This run uses the IHP SG13G2 PDK with a modified .lib file. The gates' delay, capacitance and power values were changed, so the results differ from those of the original IHP SG13G2. The other PDK files (.lef, .gds, wire RC) are unchanged.

`src/rtl/systolic_array_sequencer_pkg.sv`:
```
// Shared types for the systolic array tile sequencer: the Scalar lane element,
// value width, and the sequencer state encoding.
`ifndef SYS_ARRAY_LEN
`define SYS_ARRAY_LEN 4
`endif

package systolic_array_sequencer_pkg;

  // Array side, shared with the systolic array itself.
  localparam int ARRAY_N = `SYS_ARRAY_LEN;

  // Width of one operand value carried on a lane.
  localparam int VALUE_W = 16;

  typedef logic [VALUE_W-1:0] value_t;

  // One lane element: the array only consumes value when valid is set.
  typedef struct packed {
    logic   valid;
    value_t value;
  } scalar_t;

  localparam scalar_t SCALAR_ZERO = '0;

  typedef enum logic [2:0] {
    IDLE  = 3'd0,
    CLEAR = 3'd1,
    FEED  = 3'd2,
    DRAIN = 3'd3,
    DONE  = 3'd4
  } seq_state_e;

  // Build a valid lane element from a raw operand.
  function automatic scalar_t make_scalar(input value_t v);
    scalar_t s;
    s.valid = 1'b1;
    s.value = v;
    return s;
  endfunction

endpackage

```
`src/rtl/systolic_array_sequencer_skew.sv`:
```
// Fixed-depth Scalar delay line used to skew one array lane.
// DEPTH=0 is a plain wire; otherwise DEPTH register stages cleared on rst.
module skew_delay_line
  import systolic_array_sequencer_pkg::*;
#(
  parameter int DEPTH = 0
) (
  input  logic    clk,
  input  logic    rst,
  input  scalar_t din,
  output scalar_t dout
);

  if (DEPTH == 0) begin : g_wire
    // Clock and reset have no load on a zero-depth lane.
    logic unused_ctrl;
    assign unused_ctrl = clk ^ rst;
    assign dout = din;
  end else begin : g_shift
    scalar_t stage [DEPTH];

    // Shift one element per cycle; stage 0 takes the lane input.
    always_ff @(posedge clk) begin
      if (rst) begin
        for (int i = 0; i < DEPTH; i++) begin
          stage[i] <= SCALAR_ZERO;
        end
      end else begin
        stage[0] <= din;
        for (int i = 1; i < DEPTH; i++) begin
          stage[i] <= stage[i-1];
        end
      end
    end

    assign dout = stage[DEPTH-1];
  end

endmodule

```
`src/rtl/systolic_array_sequencer.sv`:
```
// Tile controller for the NxN systolic MAC array.
// Takes one job (start + k_len), optionally clears the accumulators, streams
// k_len (A column, B row) slices into the array with per-lane skew, waits for
// the array to drain, then pulses done.
//
// Slice handshake: a slice is transferred on a rising edge where slice_valid
// and slice_ready are both high. slice_ready is high only in FEED and does not
// depend on slice_valid; slice_valid outside FEED is never consumed.
module systolic_array_sequencer
  import systolic_array_sequencer_pkg::*;
#(
  parameter int N     = `SYS_ARRAY_LEN,
  parameter int K_MAX = 256,
  parameter int K_W   = $clog2(K_MAX + 1)
) (
  input  logic              clk,
  input  logic              rst,
  input  logic              start,
  input  logic [K_W-1:0]    k_len,
  input  logic              accumulate,
  output logic              busy,
  input  logic              slice_valid,
  output logic              slice_ready,
  input  value_t [N-1:0]    slice_a,
  input  value_t [N-1:0]    slice_b,
  output logic              arr_clear,
  output scalar_t [N-1:0]   arr_row,
  output scalar_t [N-1:0]   arr_column,
  input  logic              arr_ready,
  output logic              done,
  output seq_state_e        state
);

  // Drain must outlast the skew flush plus the array's registered ready flag.
  localparam int                 DRAIN_W   = $clog2(N + 3);
  localparam logic [DRAIN_W-1:0] DRAIN_MIN = DRAIN_W'(N + 2);
  localparam logic [DRAIN_W-1:0] DRAIN_ONE = DRAIN_W'(1);
  localparam logic [K_W-1:0]     K_MAX_V   = K_W'(K_MAX);
  localparam logic [K_W-1:0]     K_ONE     = K_W'(1);

  seq_state_e         state_q;
  seq_state_e         state_d;
  logic [K_W-1:0]     k_len_q;
  logic [K_W-1:0]     k_cnt_q;
  logic [DRAIN_W-1:0] drain_cnt_q;
  logic [K_W-1:0]     k_eff;
  logic               accept;
  logic               last_accept;

  scalar_t [N-1:0]    row_in_q;
  scalar_t [N-1:0]    col_in_q;

  // Oversized jobs are clamped to the largest supported tile depth.
  assign k_eff = (k_len > K_MAX_V) ? K_MAX_V : k_len;

  assign accept      = slice_valid && slice_ready;
  assign last_accept = accept && ((k_cnt_q + K_ONE) == k_len_q);

  // Moore outputs decoded from the state register.
  assign busy        = (state_q != IDLE);
  assign slice_ready = (state_q == FEED);
  assign arr_clear   = (state_q == CLEAR);
  assign done        = (state_q == DONE);
  assign state       = state_q;

  // Next-state logic for the job sequence IDLE-CLEAR-FEED-DRAIN-DONE.
  always_comb begin
    state_d = state_q;
    unique case (state_q)
      IDLE: begin
        if (start) begin
          if (!accumulate)        state_d = CLEAR;
          else if (k_eff == '0)   state_d = DRAIN;
          else                    state_d = FEED;
        end
      end
      CLEAR: begin
        state_d = (k_len_q == '0) ? DRAIN : FEED;
      end
      FEED: begin
        if (last_accept) state_d = DRAIN;
      end
      DRAIN: begin
        if ((drain_cnt_q >= DRAIN_MIN) && arr_ready) state_d = DONE;
      end
      DONE: begin
        state_d = IDLE;
      end
      default: begin
        state_d = IDLE;
      end
    endcase
  end

  // State register, job capture and the slice / drain counters.
  always_ff @(posedge clk) begin
    if (rst) begin
      state_q     <= IDLE;
      k_len_q     <= '0;
      k_cnt_q     <= '0;
      drain_cnt_q <= '0;
    end else begin
      state_q <= state_d;

      if ((state_q == IDLE) && start) begin
        k_len_q <= k_eff;
      end

      if (state_q == IDLE) begin
        k_cnt_q <= '0;
      end else if (accept) begin
        k_cnt_q <= k_cnt_q + K_ONE;
      end

      // Saturates at the minimum drain length, so it can never wrap.
      if (state_q != DRAIN) begin
        drain_cnt_q <= '0;
      end else if (drain_cnt_q < DRAIN_MIN) begin
        drain_cnt_q <= drain_cnt_q + DRAIN_ONE;
      end
    end
  end

  // Lane input register: accepted slice data, otherwise an invalid bubble.
  always_ff @(posedge clk) begin
    if (rst) begin
      row_in_q <= '0;
      col_in_q <= '0;
    end else begin
      for (int i = 0; i < N; i++) begin
        row_in_q[i] <= accept ? make_scalar(slice_a[i]) : SCALAR_ZERO;
        col_in_q[i] <= accept ? make_scalar(slice_b[i]) : SCALAR_ZERO;
      end
    end
  end

  // Lane i is delayed i further cycles so slice k meets itself at every PE.
  for (genvar i = 0; i < N; i++) begin : g_lane
    skew_delay_line #(.DEPTH(i)) u_row_skew (
      .clk  (clk),
      .rst  (rst),
      .din  (row_in_q[i]),
      .dout (arr_row[i])
    );

    skew_delay_line #(.DEPTH(i)) u_col_skew (
      .clk  (clk),
      .rst  (rst),
      .din  (col_in_q[i]),
      .dout (arr_column[i])
    );
  end

endmodule

```
`config.mk`:
```
export PLATFORM = ihp-sg13g2
export DESIGN_NAME = systolic_array_sequencer
export DESIGN_NICKNAME = d
export VERILOG_FILES = /design/src/rtl/systolic_array_sequencer_pkg.sv /design/src/rtl/systolic_array_sequencer_skew.sv /design/src/rtl/systolic_array_sequencer.sv
export SDC_FILE = /design/constraint.sdc
export NUM_CORES = 1
export LEC_CHECK = 0
export BUFFER_PORTS_ARGS = -buffer_cell sg13g2_buf_2
export CAP_MARGIN = 20
export CELL_PAD_IN_SITES_DETAIL_PLACEMENT = 1
export CELL_PAD_IN_SITES_GLOBAL_PLACEMENT = 1
export CORE_AREA = 18 18 227 333
export CTS_BUF_LIST = sg13g2_buf_8
export DETAILED_ROUTE_END_ITERATION = 10
export DIE_AREA = 0 0 245 351
export LIB_FILES = /design/modified/sg13g2_stdcell_typ_1p20V_25C.lib
export PLACE_DENSITY_LB_ADDON = 0.05
export SLEW_MARGIN = 20
export SYNTH_ARGS = -nofsm -noshare
export SYNTH_HDL_FRONTEND = slang
export SYNTH_SLANG_ARGS = --single-unit
```
`constraint.sdc`:
```
create_clock -name clk -period 2.1 [get_ports clk]
set_input_delay 0.105 -clock clk [delete_from_list [all_inputs] [get_ports clk]]
set_output_delay 0.105 -clock clk [all_outputs]
set_load 0.01 [all_outputs]
```
`ihp-sg13g2_excerpts/config.mk`:
```
# Some lines of ihp-sg13g2/config.mk
# The design's config.mk overrides what is set with ?=.
export DONT_USE_CELLS += \
sg13g2_lgcp_1 \
sg13g2_sighold \
sg13g2_slgcp_1 \
sg13g2_dfrbp_2
export CORE_MARGIN ?= 17.5
export PLACE_DENSITY ?= 0.65
export MIN_ROUTING_LAYER    ?= Metal2
export MAX_ROUTING_LAYER    ?= Metal5
```
`ihp-sg13g2_excerpts/tech.lef`:
```
# Some lines of ihp-sg13g2/lef/sg13g2_tech.lef
LAYER Metal1
  TYPE ROUTING ;
  DIRECTION HORIZONTAL ;
  PITCH 0.42 ;
  WIDTH 0.16 ;
END Metal1
LAYER Metal2
  TYPE ROUTING ;
  DIRECTION VERTICAL ;
  PITCH 0.48 ;
  WIDTH 0.20 ;
END Metal2
LAYER Metal3
  TYPE ROUTING ;
  DIRECTION HORIZONTAL ;
  PITCH 0.42 ;
  WIDTH 0.20 ;
END Metal3
LAYER Metal4
  TYPE ROUTING ;
  DIRECTION VERTICAL ;
  PITCH 0.48 ;
  WIDTH 0.20 ;
END Metal4
LAYER Metal5
  TYPE ROUTING ;
  DIRECTION HORIZONTAL ;
  PITCH 0.42 ;
  WIDTH 0.20 ;
END Metal5
# Some lines of ihp-sg13g2/lef/sg13g2_stdcell.lef
SITE CoreSite
  CLASS CORE ;
  SIZE 0.48 BY 3.78 ;
END CoreSite
```
`ihp-sg13g2_excerpts/setRC.tcl`:
```
# Some lines of ihp-sg13g2/setRC.tcl
# Resistance in kohm and capacitance in pF, per um of wire. Final timing uses extracted values instead.
set_layer_rc -layer Metal2 -resistance 2.53519E-03 -capacitance 1.69121E-04
set_layer_rc -layer Metal3 -resistance 1.54329E-03 -capacitance 1.82832E-04
set_layer_rc -layer Metal4 -resistance 6.31424E-04 -capacitance 1.66454E-04
set_layer_rc -layer Metal5 -resistance 6.84051E-04 -capacitance 8.57431E-05
set_wire_rc -signal -resistance 2.07259E-03 -capacitance 1.73072E-04
set_wire_rc -clock -resistance 2.48603E-03 -capacitance 1.44812E-04
```
`ihp-sg13g2_excerpts/modified/cells.lib`:
```
/* modified .lib: these are not the original PDK's values */
/* An excerpt, not the whole library; the values are the modified ones that the flow read. It holds,
   for a selection of cell families, the type with the most total area after synthesis of run 1.
   Some cells of the worst setup path after layout of run 1 are included. Some of that path's arcs
   have their delay table, with only the index points near the path's slews and loads. Of an arc's
   conditions, only those that set its delay on the path are kept. Further tables are examples, with
   their first few index points only. Everything else is left out. */
/* /design/modified/sg13g2_stdcell_typ_1p20V_25C.lib (modified) */
library (sg13g2_stdcell_typ_1p20V_25C) {
  delay_model : table_lookup;
  capacitive_load_unit (1,pf);
  leakage_power_unit : "1pW";
  time_unit : "1ns";
  voltage_unit : "1V";
  input_threshold_pct_fall : 50;
  input_threshold_pct_rise : 50;
  nom_voltage : 1.2;
  output_threshold_pct_fall : 50;
  output_threshold_pct_rise : 50;
  slew_lower_threshold_pct_fall : 20;
  slew_lower_threshold_pct_rise : 20;
  slew_upper_threshold_pct_fall : 80;
  slew_upper_threshold_pct_rise : 80;
  power_lut_template (POWER_7x7ds1) {
    variable_1 : input_transition_time;
    variable_2 : total_output_net_capacitance;
  }
  lu_table_template (TIMING_DELAY_7x7ds1) {
    variable_1 : input_net_transition;
    variable_2 : total_output_net_capacitance;
  }
  power_lut_template (passive_POWER_7x1ds1) {
    variable_1 : input_transition_time;
  }
  cell (sg13g2_a21oi_1) {
    area : 9.072;
    cell_leakage_power : 113.332;
    pin (Y) {
      direction : "output";
      function : "!((A1*A2)+B1)";
      timing () {
        related_pin : "B1";
        timing_sense : negative_unate;
        timing_type : combinational;
        when : "(A1 * !A2)";
        cell_rise (TIMING_DELAY_7x7ds1) {
          index_1 ("0.0186, 0.0966");
          index_2 ("0.001, 0.0234");
          values ( \
            "0.0588549, 0.236583", \
            "0.0950607, 0.283448" \
          );
        }
      }
    }
    pin (A1) {
      direction : "input";
      capacitance : 0.0039181;
      rise_capacitance : 0.0038817;
      fall_capacitance : 0.0039545;
    }
    pin (A2) {
      direction : "input";
      capacitance : 0.00396434;
      rise_capacitance : 0.00402457;
      fall_capacitance : 0.00390411;
    }
    pin (B1) {
      direction : "input";
      capacitance : 0.00374178;
      rise_capacitance : 0.00383344;
      fall_capacitance : 0.00365013;
    }
  }
  cell (sg13g2_and2_1) {
    area : 9.072;
    cell_leakage_power : 203.663;
    pin (X) {
      direction : "output";
      function : "(A*B)";
      timing () {
        related_pin : "A";
        timing_sense : positive_unate;
        timing_type : combinational;
        cell_rise (TIMING_DELAY_7x7ds1) {
          index_1 ("0.0186, 0.0966");
          index_2 ("0.001, 0.0234, 0.039");
          values ( \
            "0.0841978, 0.171554, 0.227057", \
            "0.125079, 0.213671, 0.269077" \
          );
        }
      }
      internal_power () {
        related_pin : "B";
        rise_power (POWER_7x7ds1) {
          index_1 ("0.0186, 0.0966");
          index_2 ("0.001, 0.0234, 0.039");
          values ( \
            "0.00882037, 0.00927466, 0.00927731", \
            "0.00854209, 0.00894876, 0.0090575" \
          );
        }
      }
    }
    pin (A) {
      direction : "input";
      capacitance : 0.00294937;
      rise_capacitance : 0.00295147;
      fall_capacitance : 0.00294726;
    }
    pin (B) {
      direction : "input";
      capacitance : 0.0029419;
      rise_capacitance : 0.00300382;
      fall_capacitance : 0.00287998;
    }
  }
  cell (sg13g2_buf_1) {
    area : 7.2576;
    cell_leakage_power : 107.007;
    pin (X) {
      direction : "output";
      function : "A";
    }
    pin (A) {
      direction : "input";
      capacitance : 0.00291977;
      rise_capacitance : 0.00295762;
      fall_capacitance : 0.00288192;
    }
  }
  cell (sg13g2_dfrbpq_1) {
    area : 48.9888;
    cell_leakage_power : 602.409;
    pin (Q) {
      direction : "output";
      function : "IQ";
      timing () {
        related_pin : "CLK";
        timing_sense : non_unate;
        timing_type : rising_edge;
        cell_rise (TIMING_DELAY_7x7ds1) {
          index_1 ("0.0186, 0.0966");
          index_2 ("0.0234, 0.039");
          values ( \
            "0.35449, 0.423795", \
            "0.415523, 0.485014" \
          );
        }
      }
    }
    pin (CLK) {
      direction : "input";
      capacitance : 0.00384986;
      rise_capacitance : 0.0041274;
      fall_capacitance : 0.00352605;
      internal_power () {
        rise_power (passive_POWER_7x1ds1) {
          index_1 ("0.0186, 0.0966");
          values ( \
            "0.00905838, 0.00874161" \
          );
        }
      }
    }
    pin (D) {
      direction : "input";
      capacitance : 0.00197327;
      rise_capacitance : 0.00195925;
      fall_capacitance : 0.00198731;
    }
    pin (RESET_B) {
      direction : "input";
      capacitance : 0.00707046;
      rise_capacitance : 0.00708426;
      fall_capacitance : 0.00705895;
    }
    ff (IQ,IQN) {
      clear : "RESET_B'";
      clocked_on : "CLK";
      next_state : "D";
    }
  }
  cell (sg13g2_dlygate4sd3_1) {
    area : 16.3296;
    pin (X) {
      direction : "output";
      function : "A";
      timing () {
        related_pin : "A";
        timing_sense : positive_unate;
        timing_type : combinational;
        cell_fall (TIMING_DELAY_7x7ds1) {
          index_1 ("0.0186, 0.0966, 0.174");
          index_2 ("0.001, 0.0234, 0.039");
          values ( \
            "0.520448, 0.633725, 0.690963", \
            "0.583009, 0.696251, 0.752738", \
            "0.635416, 0.74875, 0.806081" \
          );
        }
      }
    }
    pin (A) {
      direction : "input";
      capacitance : 0.00193726;
      rise_capacitance : 0.00191328;
      fall_capacitance : 0.00196125;
    }
  }
  cell (sg13g2_inv_1) {
    area : 5.4432;
    cell_leakage_power : 46.6224;
    pin (Y) {
      direction : "output";
      function : "!(A)";
      timing () {
        related_pin : "A";
        timing_sense : negative_unate;
        timing_type : combinational;
        cell_rise (TIMING_DELAY_7x7ds1) {
          index_1 ("0.0186, 0.0966");
          index_2 ("0.001, 0.0234, 0.039");
          values ( \
            "0.0312583, 0.129043, 0.194768", \
            "0.0605468, 0.193616, 0.26196" \
          );
        }
      }
    }
    pin (A) {
      direction : "input";
      capacitance : 0.00375636;
      rise_capacitance : 0.00382415;
      fall_capacitance : 0.00368858;
    }
  }
  cell (sg13g2_mux2_1) {
    area : 18.144;
    cell_leakage_power : 285.753;
    pin (X) {
      direction : "output";
      function : "(!S*A0)+(S*A1)";
      timing () {
        related_pin : "A0";
        timing_sense : positive_unate;
        timing_type : combinational;
        cell_rise (TIMING_DELAY_7x7ds1) {
          index_1 ("0.0186, 0.0966");
          index_2 ("0.001, 0.0234, 0.039");
          values ( \
            "0.0925374, 0.175255, 0.227248", \
            "0.134134, 0.217242, 0.269348" \
          );
        }
      }
    }
    pin (A0) {
      direction : "input";
      capacitance : 0.00378155;
      rise_capacitance : 0.00383929;
      fall_capacitance : 0.00372379;
    }
    pin (A1) {
      direction : "input";
      capacitance : 0.00392307;
      rise_capacitance : 0.00398058;
      fall_capacitance : 0.00386556;
    }
    pin (S) {
      direction : "input";
      capacitance : 0.00686842;
      rise_capacitance : 0.00693136;
      fall_capacitance : 0.00680548;
    }
  }
  cell (sg13g2_nand3b_1) {
    area : 12.7008;
    cell_leakage_power : 193.715;
    pin (Y) {
      direction : "output";
      function : "!(!A_N*B*C)";
      timing () {
        related_pin : "A_N";
        timing_sense : positive_unate;
        timing_type : combinational;
        cell_rise (TIMING_DELAY_7x7ds1) {
          index_1 ("0.0186, 0.0966, 0.174");
          index_2 ("0.001, 0.0234, 0.039");
          values ( \
            "0.0549079, 0.1195, 0.162832", \
            "0.088347, 0.153572, 0.19705", \
            "0.109583, 0.17525, 0.218786" \
          );
        }
      }
    }
    pin (A_N) {
      direction : "input";
      capacitance : 0.00222256;
      rise_capacitance : 0.00225252;
      fall_capacitance : 0.00219259;
    }
    pin (B) {
      direction : "input";
      capacitance : 0.00297309;
      rise_capacitance : 0.00307879;
      fall_capacitance : 0.00286738;
    }
    pin (C) {
      direction : "input";
      capacitance : 0.00298984;
      rise_capacitance : 0.00311115;
      fall_capacitance : 0.00286853;
    }
  }
  cell (sg13g2_nor2b_1) {
    area : 9.072;
    cell_leakage_power : 192.782;
    pin (Y) {
      direction : "output";
      function : "!(A+!B_N)";
      timing () {
        related_pin : "B_N";
        timing_sense : positive_unate;
        timing_type : combinational;
        cell_rise (TIMING_DELAY_7x7ds1) {
          index_1 ("0.0186, 0.0966");
          index_2 ("0.001, 0.0234");
          values ( \
            "0.0675772, 0.191007", \
            "0.0991033, 0.222766" \
          );
        }
      }
      internal_power () {
        related_pin : "B_N";
        rise_power (POWER_7x7ds1) {
          index_1 ("0.0186, 0.0966");
          index_2 ("0.001, 0.0234, 0.039");
          values ( \
            "0.00349267, 0.00362656, 0.003617", \
            "0.00341292, 0.0035843, 0.00365929" \
          );
        }
      }
    }
    pin (A) {
      direction : "input";
      capacitance : 0.00333277;
      rise_capacitance : 0.00341701;
      fall_capacitance : 0.00324852;
    }
    pin (B_N) {
      direction : "input";
      capacitance : 0.00258316;
      rise_capacitance : 0.00261759;
      fall_capacitance : 0.00254874;
    }
  }
  cell (sg13g2_o21ai_1) {
    area : 9.072;
    cell_leakage_power : 160.833;
    pin (Y) {
      direction : "output";
      function : "!((A1+A2)*B1)";
      timing () {
        related_pin : "A2";
        timing_sense : negative_unate;
        timing_type : combinational;
        cell_rise (TIMING_DELAY_7x7ds1) {
          index_1 ("0.0186, 0.0966, 0.174");
          index_2 ("0.001, 0.0234");
          values ( \
            "0.0625777, 0.231509", \
            "0.0940502, 0.269631", \
            "0.11614, 0.306871" \
          );
        }
      }
    }
    pin (A1) {
      direction : "input";
      capacitance : 0.00384357;
      rise_capacitance : 0.00394917;
      fall_capacitance : 0.00373797;
    }
    pin (A2) {
      direction : "input";
      capacitance : 0.00380828;
      rise_capacitance : 0.0040214;
      fall_capacitance : 0.00359517;
    }
    pin (B1) {
      direction : "input";
      capacitance : 0.00365898;
      rise_capacitance : 0.00376157;
      fall_capacitance : 0.00355639;
    }
  }
  cell (sg13g2_or2_1) {
    area : 9.072;
    cell_leakage_power : 132.129;
    pin (X) {
      direction : "output";
      function : "(A+B)";
      timing () {
        related_pin : "A";
        timing_sense : positive_unate;
        timing_type : combinational;
        cell_rise (TIMING_DELAY_7x7ds1) {
          index_1 ("0.0186, 0.0966");
          index_2 ("0.001, 0.0234");
          values ( \
            "0.0884957, 0.192075", \
            "0.146843, 0.251244" \
          );
        }
      }
    }
    pin (A) {
      direction : "input";
      capacitance : 0.00306125;
      rise_capacitance : 0.00304953;
      fall_capacitance : 0.00307296;
    }
    pin (B) {
      direction : "input";
      capacitance : 0.00284843;
      rise_capacitance : 0.00291271;
      fall_capacitance : 0.00278413;
    }
  }
  cell (sg13g2_tiehi) {
    area : 7.2576;
    cell_leakage_power : 87.0991;
    pin (L_HI) {
      direction : "output";
      function : "1";
    }
  }
  cell (sg13g2_xnor2_1) {
    area : 14.5152;
    cell_leakage_power : 200.61;
    pin (Y) {
      direction : "output";
      function : "!(A^B)";
      timing () {
        related_pin : "A";
        timing_sense : non_unate;
        timing_type : combinational;
        cell_rise (TIMING_DELAY_7x7ds1) {
          index_1 ("0.0186, 0.0966, 0.174");
          index_2 ("0.001, 0.0234, 0.039");
          values ( \
            "0.0538521, 0.184551, 0.273584", \
            "0.0811184, 0.216397, 0.30579", \
            "0.0980567, 0.243903, 0.334069" \
          );
        }
      }
    }
    pin (A) {
      direction : "input";
      capacitance : 0.00573423;
      rise_capacitance : 0.00576808;
      fall_capacitance : 0.00570037;
    }
    pin (B) {
      direction : "input";
      capacitance : 0.00519008;
      rise_capacitance : 0.0052118;
      fall_capacitance : 0.00516835;
    }
  }
}
```
# results with the modified .lib
Cells and area after synthesis of run 1, for the excerpt's cell types
{"lib_cell": "dfrbpq_1", "count": 348, "area_um2": 17048.1}
{"lib_cell": "nor2b_1", "count": 204, "area_um2": 1850.7}
{"lib_cell": "and2_1", "count": 131, "area_um2": 1188.4}
{"lib_cell": "buf_1", "count": 115, "area_um2": 834.6}
{"lib_cell": "xnor2_1", "count": 12, "area_um2": 174.2}
{"lib_cell": "a21oi_1", "count": 16, "area_um2": 145.2}
{"lib_cell": "nand3b_1", "count": 11, "area_um2": 139.7}
{"lib_cell": "mux2_1", "count": 5, "area_um2": 90.7}
{"lib_cell": "inv_1", "count": 5, "area_um2": 27.2}
{"lib_cell": "o21ai_1", "count": 2, "area_um2": 18.1}
{"lib_cell": "or2_1", "count": 1, "area_um2": 9.1}
{"lib_cell": "tiehi", "count": 1, "area_um2": 7.3}
{"lib_cell": "types not in the excerpt (13)", "count": 91, "area_um2": 992.4}
{"lib_cell": "total", "count": 942, "area_um2": 22525.7}

Cell delays on the worst setup path of the routed design of run 1
Loads are pin plus wire capacitance. Wire resistance can move a delay away from a plain table lookup.
{"block": "layout_path_start", "kind": "reg2reg", "launch_clk_at_ns": 0.5242}
{"lib_cell": "dfrbpq_1", "arc": "CLK to Q", "edge_in_out": "rise to rise", "wire_delay_in_ns": 0.0000, "input_transition_ns": 0.0570, "fanout": 6, "load_pF": 0.0278, "cell_delay_ns": 0.4040}
{"lib_cell": "buf_2", "arc": "A to X", "edge_in_out": "rise to rise", "wire_delay_in_ns": 0.0002, "input_transition_ns": 0.1895, "fanout": 8, "load_pF": 0.0391, "cell_delay_ns": 0.2636}
{"lib_cell": "nor2_1", "arc": "A to Y", "edge_in_out": "rise to fall", "wire_delay_in_ns": 0.0004, "input_transition_ns": 0.1322, "fanout": 1, "load_pF": 0.0070, "cell_delay_ns": 0.0752}
{"lib_cell": "a21oi_1", "arc": "B1 to Y", "edge_in_out": "fall to rise", "wire_delay_in_ns": 0.0001, "input_transition_ns": 0.0485, "fanout": 1, "load_pF": 0.0098, "cell_delay_ns": 0.1443}
{"lib_cell": "nor2_2", "arc": "B to Y", "edge_in_out": "rise to fall", "wire_delay_in_ns": 0.0001, "input_transition_ns": 0.1500, "fanout": 4, "load_pF": 0.0233, "cell_delay_ns": 0.0981}
{"lib_cell": "o21ai_1", "arc": "A2 to Y", "edge_in_out": "fall to rise", "wire_delay_in_ns": 0.0004, "input_transition_ns": 0.0843, "fanout": 1, "load_pF": 0.0033, "cell_delay_ns": 0.1070}
{"lib_cell": "nor2b_1", "arc": "B_N to Y", "edge_in_out": "rise to rise", "wire_delay_in_ns": 0.0000, "input_transition_ns": 0.0840, "fanout": 1, "load_pF": 0.0048, "cell_delay_ns": 0.1148}
{"lib_cell": "nor3_1", "arc": "B to Y", "edge_in_out": "rise to fall", "wire_delay_in_ns": 0.0000, "input_transition_ns": 0.0671, "fanout": 1, "load_pF": 0.0048, "cell_delay_ns": 0.0519}
{"lib_cell": "dlygate4sd3_1", "arc": "A to X", "edge_in_out": "fall to fall", "wire_delay_in_ns": 0.0000, "input_transition_ns": 0.0529, "fanout": 1, "load_pF": 0.0049, "cell_delay_ns": 0.5675}
{"block": "layout_capture", "t_arrival_ns": 2.3521, "required_ns": 2.4186, "path_slack_ns": 0.0664}

# results with the modified .lib
==> results.txt, run 1 <==
status: completed
FF+latch count, synth: 348
pin count of the biggest net entering global routing: 9
Placed Cells: 1514
Slew Limit Fails: 0
worst rel slew slack: 88.4%
critical path arrival: 2.35 ns
critical path's slowest cell: dlygate4sd3_1
post-route insts no fill: 1714
Metal4 wire length: 10 um
Seq/Total Area, Yosys: 75.7%
Sink Count: 348
Setup-failing EPs final: 0
vias in the first global route: 8092
Cell Area, Synth: 22500 um^2
router iterations before antenna repair: 4
H-tree Lvls: 3
die area: 86000 um^2
max_cap viols: 0
Mean Syn Cell Area: 23.9 um^2
DP Area: 27000 um^2
Critical Path RT: 2.42 ns
vias after detailed routing: 7081
Core Area: 65400 um^2
estimated wirelength of the detail-placed design: 28.8 mm
routed wl Metal3: 18.5 mm
cell taking the most area after synthesis: dfrbpq_1
worst min path class: input pin to flip-flop
critical path launch point type: flip-flop
Cells after Synth: 942
Syn. warnings: 3
clock tree from TritonCTS: done
Lkg Pwr: 3.20 uW
initial core utilization: 34.5%
period utilization: 96.8%
share of layout cells above drive strength 1: 20.8%
vias per inst: 4.13
wl on Metal2: 19.7 mm
type of the worst setup path: flip-flop to flip-flop
maximum operating frequency: 492 MHz
die height: 351 um
maximum clock path buffer count: 3
CTS buffer count: 53
Routed WL: 38.2 mm
first-pass GRT wire length: 58.0 mm
commonest non-fill, non-tap cells in the layout: dfrbpq_1 (348), tiehi (348), buf_2 (293)
Peak VDD IR: 3.44 mV
Area contributors post-synth: dfrbpq_1 (76%), nor2b_1 (8.2%), and2_1 (5.3%)
n_taps: 0
DR iter-0 viols: 134
total grt overflow: 0
crit path cell chain: buf_2 -> nor2_1 -> a21oi_1 -> nor2_2 -> o21ai_1 -> nor2b_1 -> nor3_1 -> dlygate4sd3_1
Power, Total: 11300 uW
Die W: 245 um
Critical Path Fanout Max: 8
Synth top area share: 75.7%
Hold Fails Final Rpt: 0
Clock Tree Root: buf_8
Final min period: 2.03 ns
initial antenna violation count: 0
Pwr Density: 369 nW/um^2
Avg WL per Cell: 22.3 um
skew final: 0.0215 ns
max-fanout violation count: 0
Ports: 286
post-route cell area: 30700 um^2
Slew @ Worst Pin: 0.290 ns
synth unique cells: 25
diode count: 0
Worst-path clk slew: 0.06 ns
worst-skew pair later-pin latency: 0.52 ns
area delta synth->final: 36.2%
gr usage total: 5.94%
ANT nets after route: 0
Nets: 1854
Critical Path End Type: flip-flop
row count: 83
PortBufs: 285
crit-path max cell delay: 0.57 ns
RePlAce Congestion: 0.562
drt drc: 0
hold slack final: 0.0818 ns
## cell usage after synthesis, drive strengths merged
cell type,number
dfrbpq,348
nor2b,205
buf,132
and2,131
nor2,25
a21oi,16
nand2,15
xnor2,12
nand3b,11
nor3,9
inv,5
mux2,5
nand2b,5
nand3,5
nor4,5
xor2,5
nand4,3
o21ai,2
a22oi,1
or2,1
tiehi,1
## per-stage QoR
stage	util, %	TNS, ns	setup slack (ns)
2_1_floorplan	-	0	0.526
3_3_place_gp	41.3	0	0.164
3_5_place_dp	41.3	0	0.107
4_1_cts	46.9	0	0.0465
5_1_grt	46.9	-0.0393	-0.0393
6_report	46.9	0	0.0665
## worst max-delay path, delay by kind of cell (launching register included)
| family | cells | cell delay, ns |
|---|---|---|
| simple gates | 4 | 0.34 |
| buf+inv | 2 | 0.83 |
| flops | 1 | 0.40 |
| compound gates | 2 | 0.25 |
## metal layers
metal	global-route usage [%]	vias to the layer above	part of all wire [%]
Metal2	13.5	2740	52
Metal4	0	0	0.026
Metal5	0	-	0
Metal3	10.5	4	48
Metal1	-	4337	-
## timing repair
| item | CTS | global route |
|---|---|---|
| setup endpoints to repair | 0 | 42 |
| gates resized for setup | 0 | 2 |
| hold endpoints to repair | 139 | 0 |
| setup buffers | 0 | 1 |
| hold buffers | 141 | 0 |
## layout make-up
cell class | count | area (um^2)
multi-input cells | 456 | 4270
inverters | 5 | 27.2
flip-flops and latches | 348 | 17000
repair buffers | 499 | 5460
tie cells | 348 | 2530
clock buffers | 57 | 1340
clock inverters | 1 | 10.9
fillers | 4159 | 34700
## power by group
| group | total (uW) | internal, uW | switching (uW) |
|---|---|---|---|
| Clock | 3250 | 1300 | 1950 |
| Sequential | 7480 | 7450 | 32.6 |
| Combinational | 583 | 257 | 326 |
## flip-flops by register name (all words and copies together) (netlist names)
register and count:
state 3, drain_cnt_q 3, k_len_q 9, k_cnt_q 9, row_in_q 65, g_lane.u_col_skew.g_shift.stage 98
g_lane.u_row_skew.g_shift.stage 97, col_in_q 64
## worst paths after layout
kind                                                        startpoint                                              endpoint  cells past startpoint  slack, ns
setup / recovery                                 state[0]$_SDFFE_PP0P_                                 state[1]$_SDFFE_PP0P_                      8       0.07
hold / removal                                             slice_valid                               col_in_q[40]$_SDFF_PP0_                      5       0.08
setup reg to reg                                 state[0]$_SDFFE_PP0P_                                 state[1]$_SDFFE_PP0P_                      8       0.07
hold reg to reg   g_lane[3].u_col_skew.g_shift.stage[0][29]$_SDFF_PP0_  g_lane[3].u_col_skew.g_shift.stage[0][46]$_SDFF_PP0_                      1       0.38
## cell families (layout without fill, tap and decap cells)
kind of cell    Yosys count  in the layout  synth area share, %
xor+xnor                 17             17                 1.10
simple gates            415            415                 16.7
other cells               1            348               0.0322
buf+inv                 137            562                 5.35
mux                       5              5                0.403
flops                   348            348                 75.7
compound gates           19             19                0.773
Power figures use the tool's default switching activity.
==> inputs of run 2 (changes only) <==
==> constraint.sdc (replaced) <==
create_clock -name clk -period 2.4 [get_ports clk]
set_input_delay 0.12 -clock clk [delete_from_list [all_inputs] [get_ports clk]]
set_output_delay 0.12 -clock clk [all_outputs]
set_load 0.01 [all_outputs]
# results with the modified .lib
==> run 2 against run 1 <==
- critical path depth fell by 2
- first-iteration DRC count grew 22%
- clock skew is 0.0053 ns lower
- final area is 0.40% higher
- core utilization increased by 0.19 points
- register-to-register slack gained 0.14 ns
- non-clock buffer count rose by 8
- sequential power shrank 13%
- die area unchanged
- largest cell class unchanged
- largest power group unchanged
==> results.txt, run 2 (synthesis gave the netlist of run 1 again) <==
area delta synth->final: 36.7% (was 36.2%)
pin count of the biggest net entering global routing: 9 (unchanged)
clock tree from TritonCTS: done (unchanged)
status: completed (unchanged)
Sink Count: 348 (unchanged)
Nets: 1862 (was 1854)
layout filler cell count: 4191 (was 4159)
Core Area: 65400 um^2 (unchanged)
diode count: 0 (unchanged)
maximum operating frequency: 455 MHz (was 492 MHz)
initial antenna violation count: 0 (unchanged)
Peak VDD IR: 8.59 mV (was 3.44 mV)
Critical Path End Type: flip-flop (unchanged)
Top delay family on crit path: buffers and inverters (unchanged)
Slew Limit Fails: 0 (unchanged)
router iterations before antenna repair: 4 (unchanged)
Lkg Pwr: 3.18 uW (was 3.20 uW)
Pint: 7880 uW (was 9000 uW)
vias after detailed routing: 7171 (was 7081)
die area: 86000 um^2 (unchanged)
Switch Pwr: 2020 uW (was 2310 uW)
PortBufs: 285 (unchanged)
RSZ-0062 raised after global routing: true
hold path depth: 4 (was 5)
worst-skew pair later-pin latency: 0.51 ns (was 0.52 ns)
Hold Fails Final Rpt: 0 (unchanged)
worst rel slew slack: 86.3% (was 88.4%)
number of flip-flops in the largest register: 98 (unchanged)
sequential group share of total power: 66.1% (about the same)
RePlAce Congestion: 0.553 (was 0.562)
first-pass GRT wire length: 59.0 mm (was 58.0 mm)
crit path cell chain: nor3_1 -> and2_1 -> buf_1 -> nand3b_1 -> dlygate4sd3_1 -> a21oi_1 (was buf_2 -> nor2_1 -> a21oi_1 -> nor2_2 -> o21ai_1 -> nor2b_1 -> nor3_1 -> dlygate4sd3_1)
Placed Cells: 1518 (was 1514)
die height: 351 um (unchanged)
worst min path class: input pin to flip-flop (unchanged)
initial core utilization: 34.5% (unchanged)
Clock Tree Root: buf_8 (unchanged)
H-tree Lvls: 3 (unchanged)
setup bufs post-CTS: 0 (unchanged)
n_taps: 0 (unchanged)
max_cap viols: 0 (unchanged)
max-fanout violation count: 0 (unchanged)
row count: 83 (unchanged)
vias in the first global route: 8300 (was 8092)
Pwr Density: 321 nW/um^2 (was 369 nW/um^2)
Critical Path RT: 2.70 ns (was 2.42 ns)
Metal4 wire length: 18 um (was 10 um)
ANT nets after route: 0 (unchanged)
wl on Metal2: 19.7 mm (about the same)
type of the worst setup path: flip-flop to flip-flop (unchanged)
period utilization: 91.5% (was 96.8%)
Sw Share: 20.4% (about the same)
biggest regs: g_lane.u_col_skew.g_shift.stage x98, g_lane.u_row_skew.g_shift.stage x97, row_in_q x65 (unchanged)
skew final: 0.0161 ns (was 0.0215 ns)
crit-path max cell delay: 0.62 ns (was 0.57 ns)
hold endpoint: k_len_q[8]$_SDFFE_PP0P_ (was col_in_q[40]$_SDFF_PP0_)
Ports: 286 (unchanged)
HP Start: k_len[8] (was slice_valid)
drt drc: 0 (unchanged)
Critical Path Fanout Max: 8 (unchanged)
r2r worst-path depth: 6 (was 8)
R2R setup slack: 0.20 ns (was 0.07 ns)
Setup-failing EPs final: 0 (unchanged)
total grt overflow: 0 (unchanged)
Worst Path Buf+Inv: 2 (unchanged)
share of layout cells above drive strength 1: 20.6% (was 20.8%)
DR iter-0 viols: 164 (was 134)
critical register-to-register path startpoint: state[2]$_SDFFE_PP0P_ (was state[0]$_SDFFE_PP0P_)
Final min period: 2.20 ns (was 2.03 ns)
Routed WL: 38.4 mm (was 38.2 mm)
maximum clock path buffer count: 3 (unchanged)
routed wl Metal3: 18.6 mm (was 18.5 mm)
clock network power share: 28.7% (about the same)
Reg with most FFs: g_lane.u_col_skew.g_shift.stage (unchanged)
Avg WL per Cell: 22.3 um (about the same)
Slew @ Worst Pin: 0.343 ns (was 0.290 ns)
critical path's slowest cell: dlygate4sd3_1 (unchanged)
post-route insts no fill: 1722 (was 1714)
Reg-to-Reg End: k_len_q[2]$_SDFFE_PP0P_ (was state[1]$_SDFFE_PP0P_)
logic gate share of total power: 5.2% (about the same)
gr usage total: 6.00% (was 5.94%)
Die W: 245 um (unchanged)
final core occ: 47.1% (was 46.9%)
critical path arrival: 2.49 ns (was 2.35 ns)
vias per inst: 4.16 (was 4.13)
estimated wirelength of the detail-placed design: 28.9 mm (was 28.8 mm)
Worst-path clk slew: 0.06 ns (about the same)
commonest non-fill, non-tap cells in the layout: dfrbpq_1 (348), tiehi (348), buf_2 (291) (was dfrbpq_1 (348), tiehi (348), buf_2 (293))
CTS buffer count: 53 (unchanged)
critical path launch point type: flip-flop (unchanged)
## run 2: metrics by stage
step / instance area (um^2) / setup slack (ns) / power [uW] / hold WS, ns / TNS (ns)
after floorplan: 25000 / 0.826 / 6910 / 0.247 / 0
after global placement: 27100 / 0.394 / 7050 / 0.344 / 0
after detailed placement: 27100 / 0.229 / 7060 / 0.346 / 0
after CTS: 30800 / 0.192 / 10000 / 0.0344 / 0
after global routing: 30800 / -0.00891 / 10300 / 0.0520 / -0.00891
final: 30800 / 0.203 / 9900 / 0.0859 / 0
## run 2: worst max-delay path by stage
stage	slack, ns	startpoint	cells past startpoint	endpoint
after global placement	0.39	state[1]$_SDFFE_PP0P_	7	row_in_q[22]$_SDFF_PP0_
final	0.20	state[2]$_SDFFE_PP0P_	6	k_len_q[2]$_SDFFE_PP0P_
after detailed placement	0.23	state[1]$_SDFFE_PP0P_	8	row_in_q[10]$_SDFF_PP0_
after global routing	-0.009	state[2]$_SDFFE_PP0P_	6	k_len_q[0]$_SDFFE_PP0P_
after floorplan	0.83	state[1]$_SDFFE_PP0P_	7	col_in_q[10]$_SDFF_PP0_
after CTS	0.19	state[2]$_SDFFE_PP0P_	6	k_len_q[0]$_SDFFE_PP0P_
## run 2: what timing repair did
action                                 4_1_cts  5_1_grt
endpoints found under the hold margin      143        0
hold buffers                               146        0
gates resized for setup                      0        0
setup endpoints to repair                    0        1
## run 2: area by class of cell
cell class	count	area, um^2	area share [%]
Tie cell	348	2530	8.20
Clock inverter	1	10.9	0.0353
Sequential cell	348	17000	55.3
Inverter	5	27.2	0.0884
Clock buffer	57	1340	4.36
Multi-Input combinational cell	456	4270	13.8
Timing Repair Buffer	507	5580	18.1
## run 2: worst register-to-register path, stage by stage, from the launching register on
cell           delay (ns)
dfrbpq_1             0.40
nor3_1               0.26
and2_1               0.20
buf_1                0.25
nand3b_1             0.14
dlygate4sd3_1        0.62
a21oi_1              0.12
## run 2: power by group through the flow
stage / Sequential [uW] / Clock, uW / Combinational [uW]
global route: 6540 / 3160 / 580
global placement: 6650 / 0 / 399
floorplan: 6650 / 0 / 264
CTS: 6540 / 2960 / 514
detailed placement: 6650 / 0 / 403
finish: 6540 / 2840 / 512
## run 2: per-layer routing
metal	share of wire (%)	vias up	track usage, %
Metal5	0	-	0
Metal4	0.047	0	0
Metal1	-	4341	-
Metal2	51	2820	13.9
Metal3	48	10	10.4
==> inputs of run 3 (changes only) <==
==> constraint.sdc (replaced) <==
create_clock -name clk -period 2.8 [get_ports clk]
set_input_delay 0.14 -clock clk [delete_from_list [all_inputs] [get_ports clk]]
set_output_delay 0.14 -clock clk [all_outputs]
set_load 0.01 [all_outputs]
# results with the modified .lib
==> run 3 against run 2 <==
- count of clock-buffer cells in the layout unchanged
- non-clock buffer count decreased by 8
- maximum frequency increased by 6.1%
- combinational power decreased by 15%
- largest cell class unchanged
- flip-flop and latch count unchanged
- sequential share of layout area increased by 0.25 points
- core utilization decreased by 0.21 points
- highest routed layer unchanged
- routed wire length increased by 0.90%
- die area unchanged
- clock power decreased by 14%
- power decreased by 14%
==> results.txt, run 3 (synthesis gave the netlist of run 1 again) <==
status: completed (unchanged)
max_cap viols: 0 (unchanged)
CTS resizes: 0 (unchanged)
maximum operating frequency: 483 MHz (was 455 MHz)
initial antenna violation count: 0 (unchanged)
hold path depth: 4 (unchanged)
Nets: 1854 (was 1862)
layout filler cell count: 4188 (was 4191)
Clock Tree Root: buf_8 (unchanged)
PortBufs: 285 (unchanged)
critical path launch point type: flip-flop (unchanged)
Peak VDD IR: 3.38 mV (was 8.59 mV)
Setup-failing EPs final: 0 (unchanged)
crit-path max cell delay: 0.42 ns (was 0.62 ns)
type of the worst setup path: flip-flop to flip-flop (unchanged)
Core Area: 65400 um^2 (unchanged)
number of flip-flops in the largest register: 98 (unchanged)
maximum clock path buffer count: 3 (unchanged)
vias after detailed routing: 7077 (was 7171)
Top delay family on crit path: simple AND/OR/NAND/NOR gates (was buffers and inverters)
CTS buffer count: 53 (unchanged)
RSZ-0062 raised after global routing: false (was true)
die area: 86000 um^2 (unchanged)
first-pass GRT wire length: 58.8 mm (was 59.0 mm)
hold slack final: 0.0933 ns (was 0.0859 ns)
critical path's slowest cell: dfrbpq_1 (was dlygate4sd3_1)
share of layout cells above drive strength 1: 20.3% (was 20.6%)
clock tree from TritonCTS: done (unchanged)
Worst Path Buf+Inv: 2 (unchanged)
period utilization: 73.9% (was 91.5%)
Critical Path RT: 3.13 ns (was 2.70 ns)
Critical Path Fanout Max: 8 (unchanged)
Ports: 286 (unchanged)
Final TNS setup: 0 ns (unchanged)
R2R setup slack: 0.73 ns (was 0.20 ns)
die height: 351 um (unchanged)
total grt overflow: 0 (unchanged)
Routed WL: 38.7 mm (was 38.4 mm)
estimated wirelength of the detail-placed design: 28.7 mm (was 28.9 mm)
Slew @ Worst Pin: 0.329 ns (was 0.343 ns)
Die W: 245 um (unchanged)
Post-CTS Hold Buffers: 143 (was 146)
Sink Count: 348 (unchanged)
H-tree Lvls: 3 (unchanged)
Final min period: 2.07 ns (was 2.20 ns)
critical path arrival: 2.40 ns (was 2.49 ns)
commonest non-fill, non-tap cells in the layout: dfrbpq_1 (348), tiehi (348), buf_2 (288) (was dfrbpq_1 (348), tiehi (348), buf_2 (291))
initial core utilization: 34.5% (unchanged)
crit path cell chain: nor2b_2 -> nand3b_1 -> nor2_2 -> buf_1 -> buf_1 -> and2_1 (was nor3_1 -> and2_1 -> buf_1 -> nand3b_1 -> dlygate4sd3_1 -> a21oi_1)
router iterations before antenna repair: 4 (unchanged)
DR iter-0 viols: 191 (was 164)
Lkg Pwr: 3.19 uW (was 3.18 uW)
n_taps: 0 (unchanged)
area delta synth->final: 36.1% (was 36.7%)
Reg with most FFs: g_lane.u_col_skew.g_shift.stage (unchanged)
hold endpoint: col_in_q[10]$_SDFF_PP0_ (was k_len_q[8]$_SDFFE_PP0P_)
worst-skew pair later-pin latency: 0.53 ns (was 0.51 ns)
r2r worst-path depth: 6 (unchanged)
Hold Fails Final Rpt: 0 (unchanged)
vias in the first global route: 8166 (was 8300)
biggest regs: g_lane.u_col_skew.g_shift.stage x98, g_lane.u_row_skew.g_shift.stage x97, row_in_q x65 (unchanged)
vias per inst: 4.13 (was 4.16)
gr usage total: 6.05% (was 6.00%)
Slew Limit Fails: 0 (unchanged)
HP Start: slice_valid (was k_len[8])
drt drc: 0 (unchanged)
diode count: 0 (unchanged)
worst min path class: input pin to flip-flop (unchanged)
pin count of the biggest net entering global routing: 9 (unchanged)
worst rel slew slack: 86.9% (was 86.3%)
row count: 83 (unchanged)
WP depth: 6 (unchanged)
max-fanout violation count: 0 (unchanged)
RePlAce Congestion: 0.567 (was 0.553)
Reg-to-Reg End: row_in_q[1]$_SDFF_PP0_ (was k_len_q[2]$_SDFFE_PP0P_)
Worst-path clk slew: 0.06 ns (about the same)
Critical Path End Type: flip-flop (unchanged)
most used cell, CP: buf_1
setup bufs post-CTS: 0 (unchanged)
critical register-to-register path startpoint: state[1]$_SDFFE_PP0P_ (was state[2]$_SDFFE_PP0P_)
Pwr Density: 277 nW/um^2 (was 321 nW/um^2)
ANT nets after route: 0 (unchanged)
Avg WL per Cell: 22.6 um (was 22.3 um)
skew final: 0.0136 ns (was 0.0161 ns)
-- run 3: how the worst max path moves through the flow --
stage                          start                 endpoint
3_5_place_dp   state[1]$_SDFFE_PP0P_  row_in_q[27]$_SDFF_PP0_
2_1_floorplan  state[1]$_SDFFE_PP0P_  col_in_q[10]$_SDFF_PP0_
3_3_place_gp   state[1]$_SDFFE_PP0P_  col_in_q[35]$_SDFF_PP0_
5_1_grt        state[1]$_SDFFE_PP0P_  row_in_q[29]$_SDFF_PP0_
4_1_cts        state[1]$_SDFFE_PP0P_  row_in_q[27]$_SDFF_PP0_
6_report       state[1]$_SDFFE_PP0P_   row_in_q[1]$_SDFF_PP0_
-- run 3: area by class of cell --
class                   instances  area, um^2  area share (%)
flip-flops and latches        348       17000            55.6
repair buffers                499        5440            17.7
multi-input cells             456        4270            13.9
tie cells                     348        2530            8.24
inverters                       5        27.2          0.0888
clock inverters                 1        10.9          0.0355
clock buffers                  57        1340            4.38
-- run 3: routing by layer --
metal	routed length (um)	up-vias	part of all wire, %	GRT usage, %
Metal1	-	4330	-	-
Metal2	20200	2739	52	14.2
Metal3	18500	8	48	10.4
Metal4	18	0	0.047	0
Metal5	0	-	0	0
-- run 3: worst reg2reg max path: cells and delay by family, from the launching register on --
| family | cells | stage delay, ns |
|---|---|---|
| DFF | 1 | 0.42 |
| and+or+nand+nor | 4 | 0.79 |
| buffers and inverters | 2 | 0.67 |
-- run 3: metrics by stage --
| step | utilization (%) | total power, uW | setup WS [ns] | cell area, um^2 | cells |
|---|---|---|---|---|---|
| floorplan | - | 5920 | 1.23 | 25000 | 1289 |
| global placement | 41.3 | 6040 | 0.808 | 27000 | 1513 |
| detailed placement | 41.3 | 6040 | 0.718 | 27000 | 1513 |
| CTS | 46.9 | 8580 | 0.675 | 30700 | 1714 |
| global route | 46.9 | 8800 | 0.517 | 30700 | 1714 |
| finish | 46.9 | 8480 | 0.729 | 30700 | 1714 |
-- run 3: power by group --
group / internal (uW) / switching [uW]
clock: 972 / 1460
combinational: 191 / 243
sequential: 5580 / 24.8
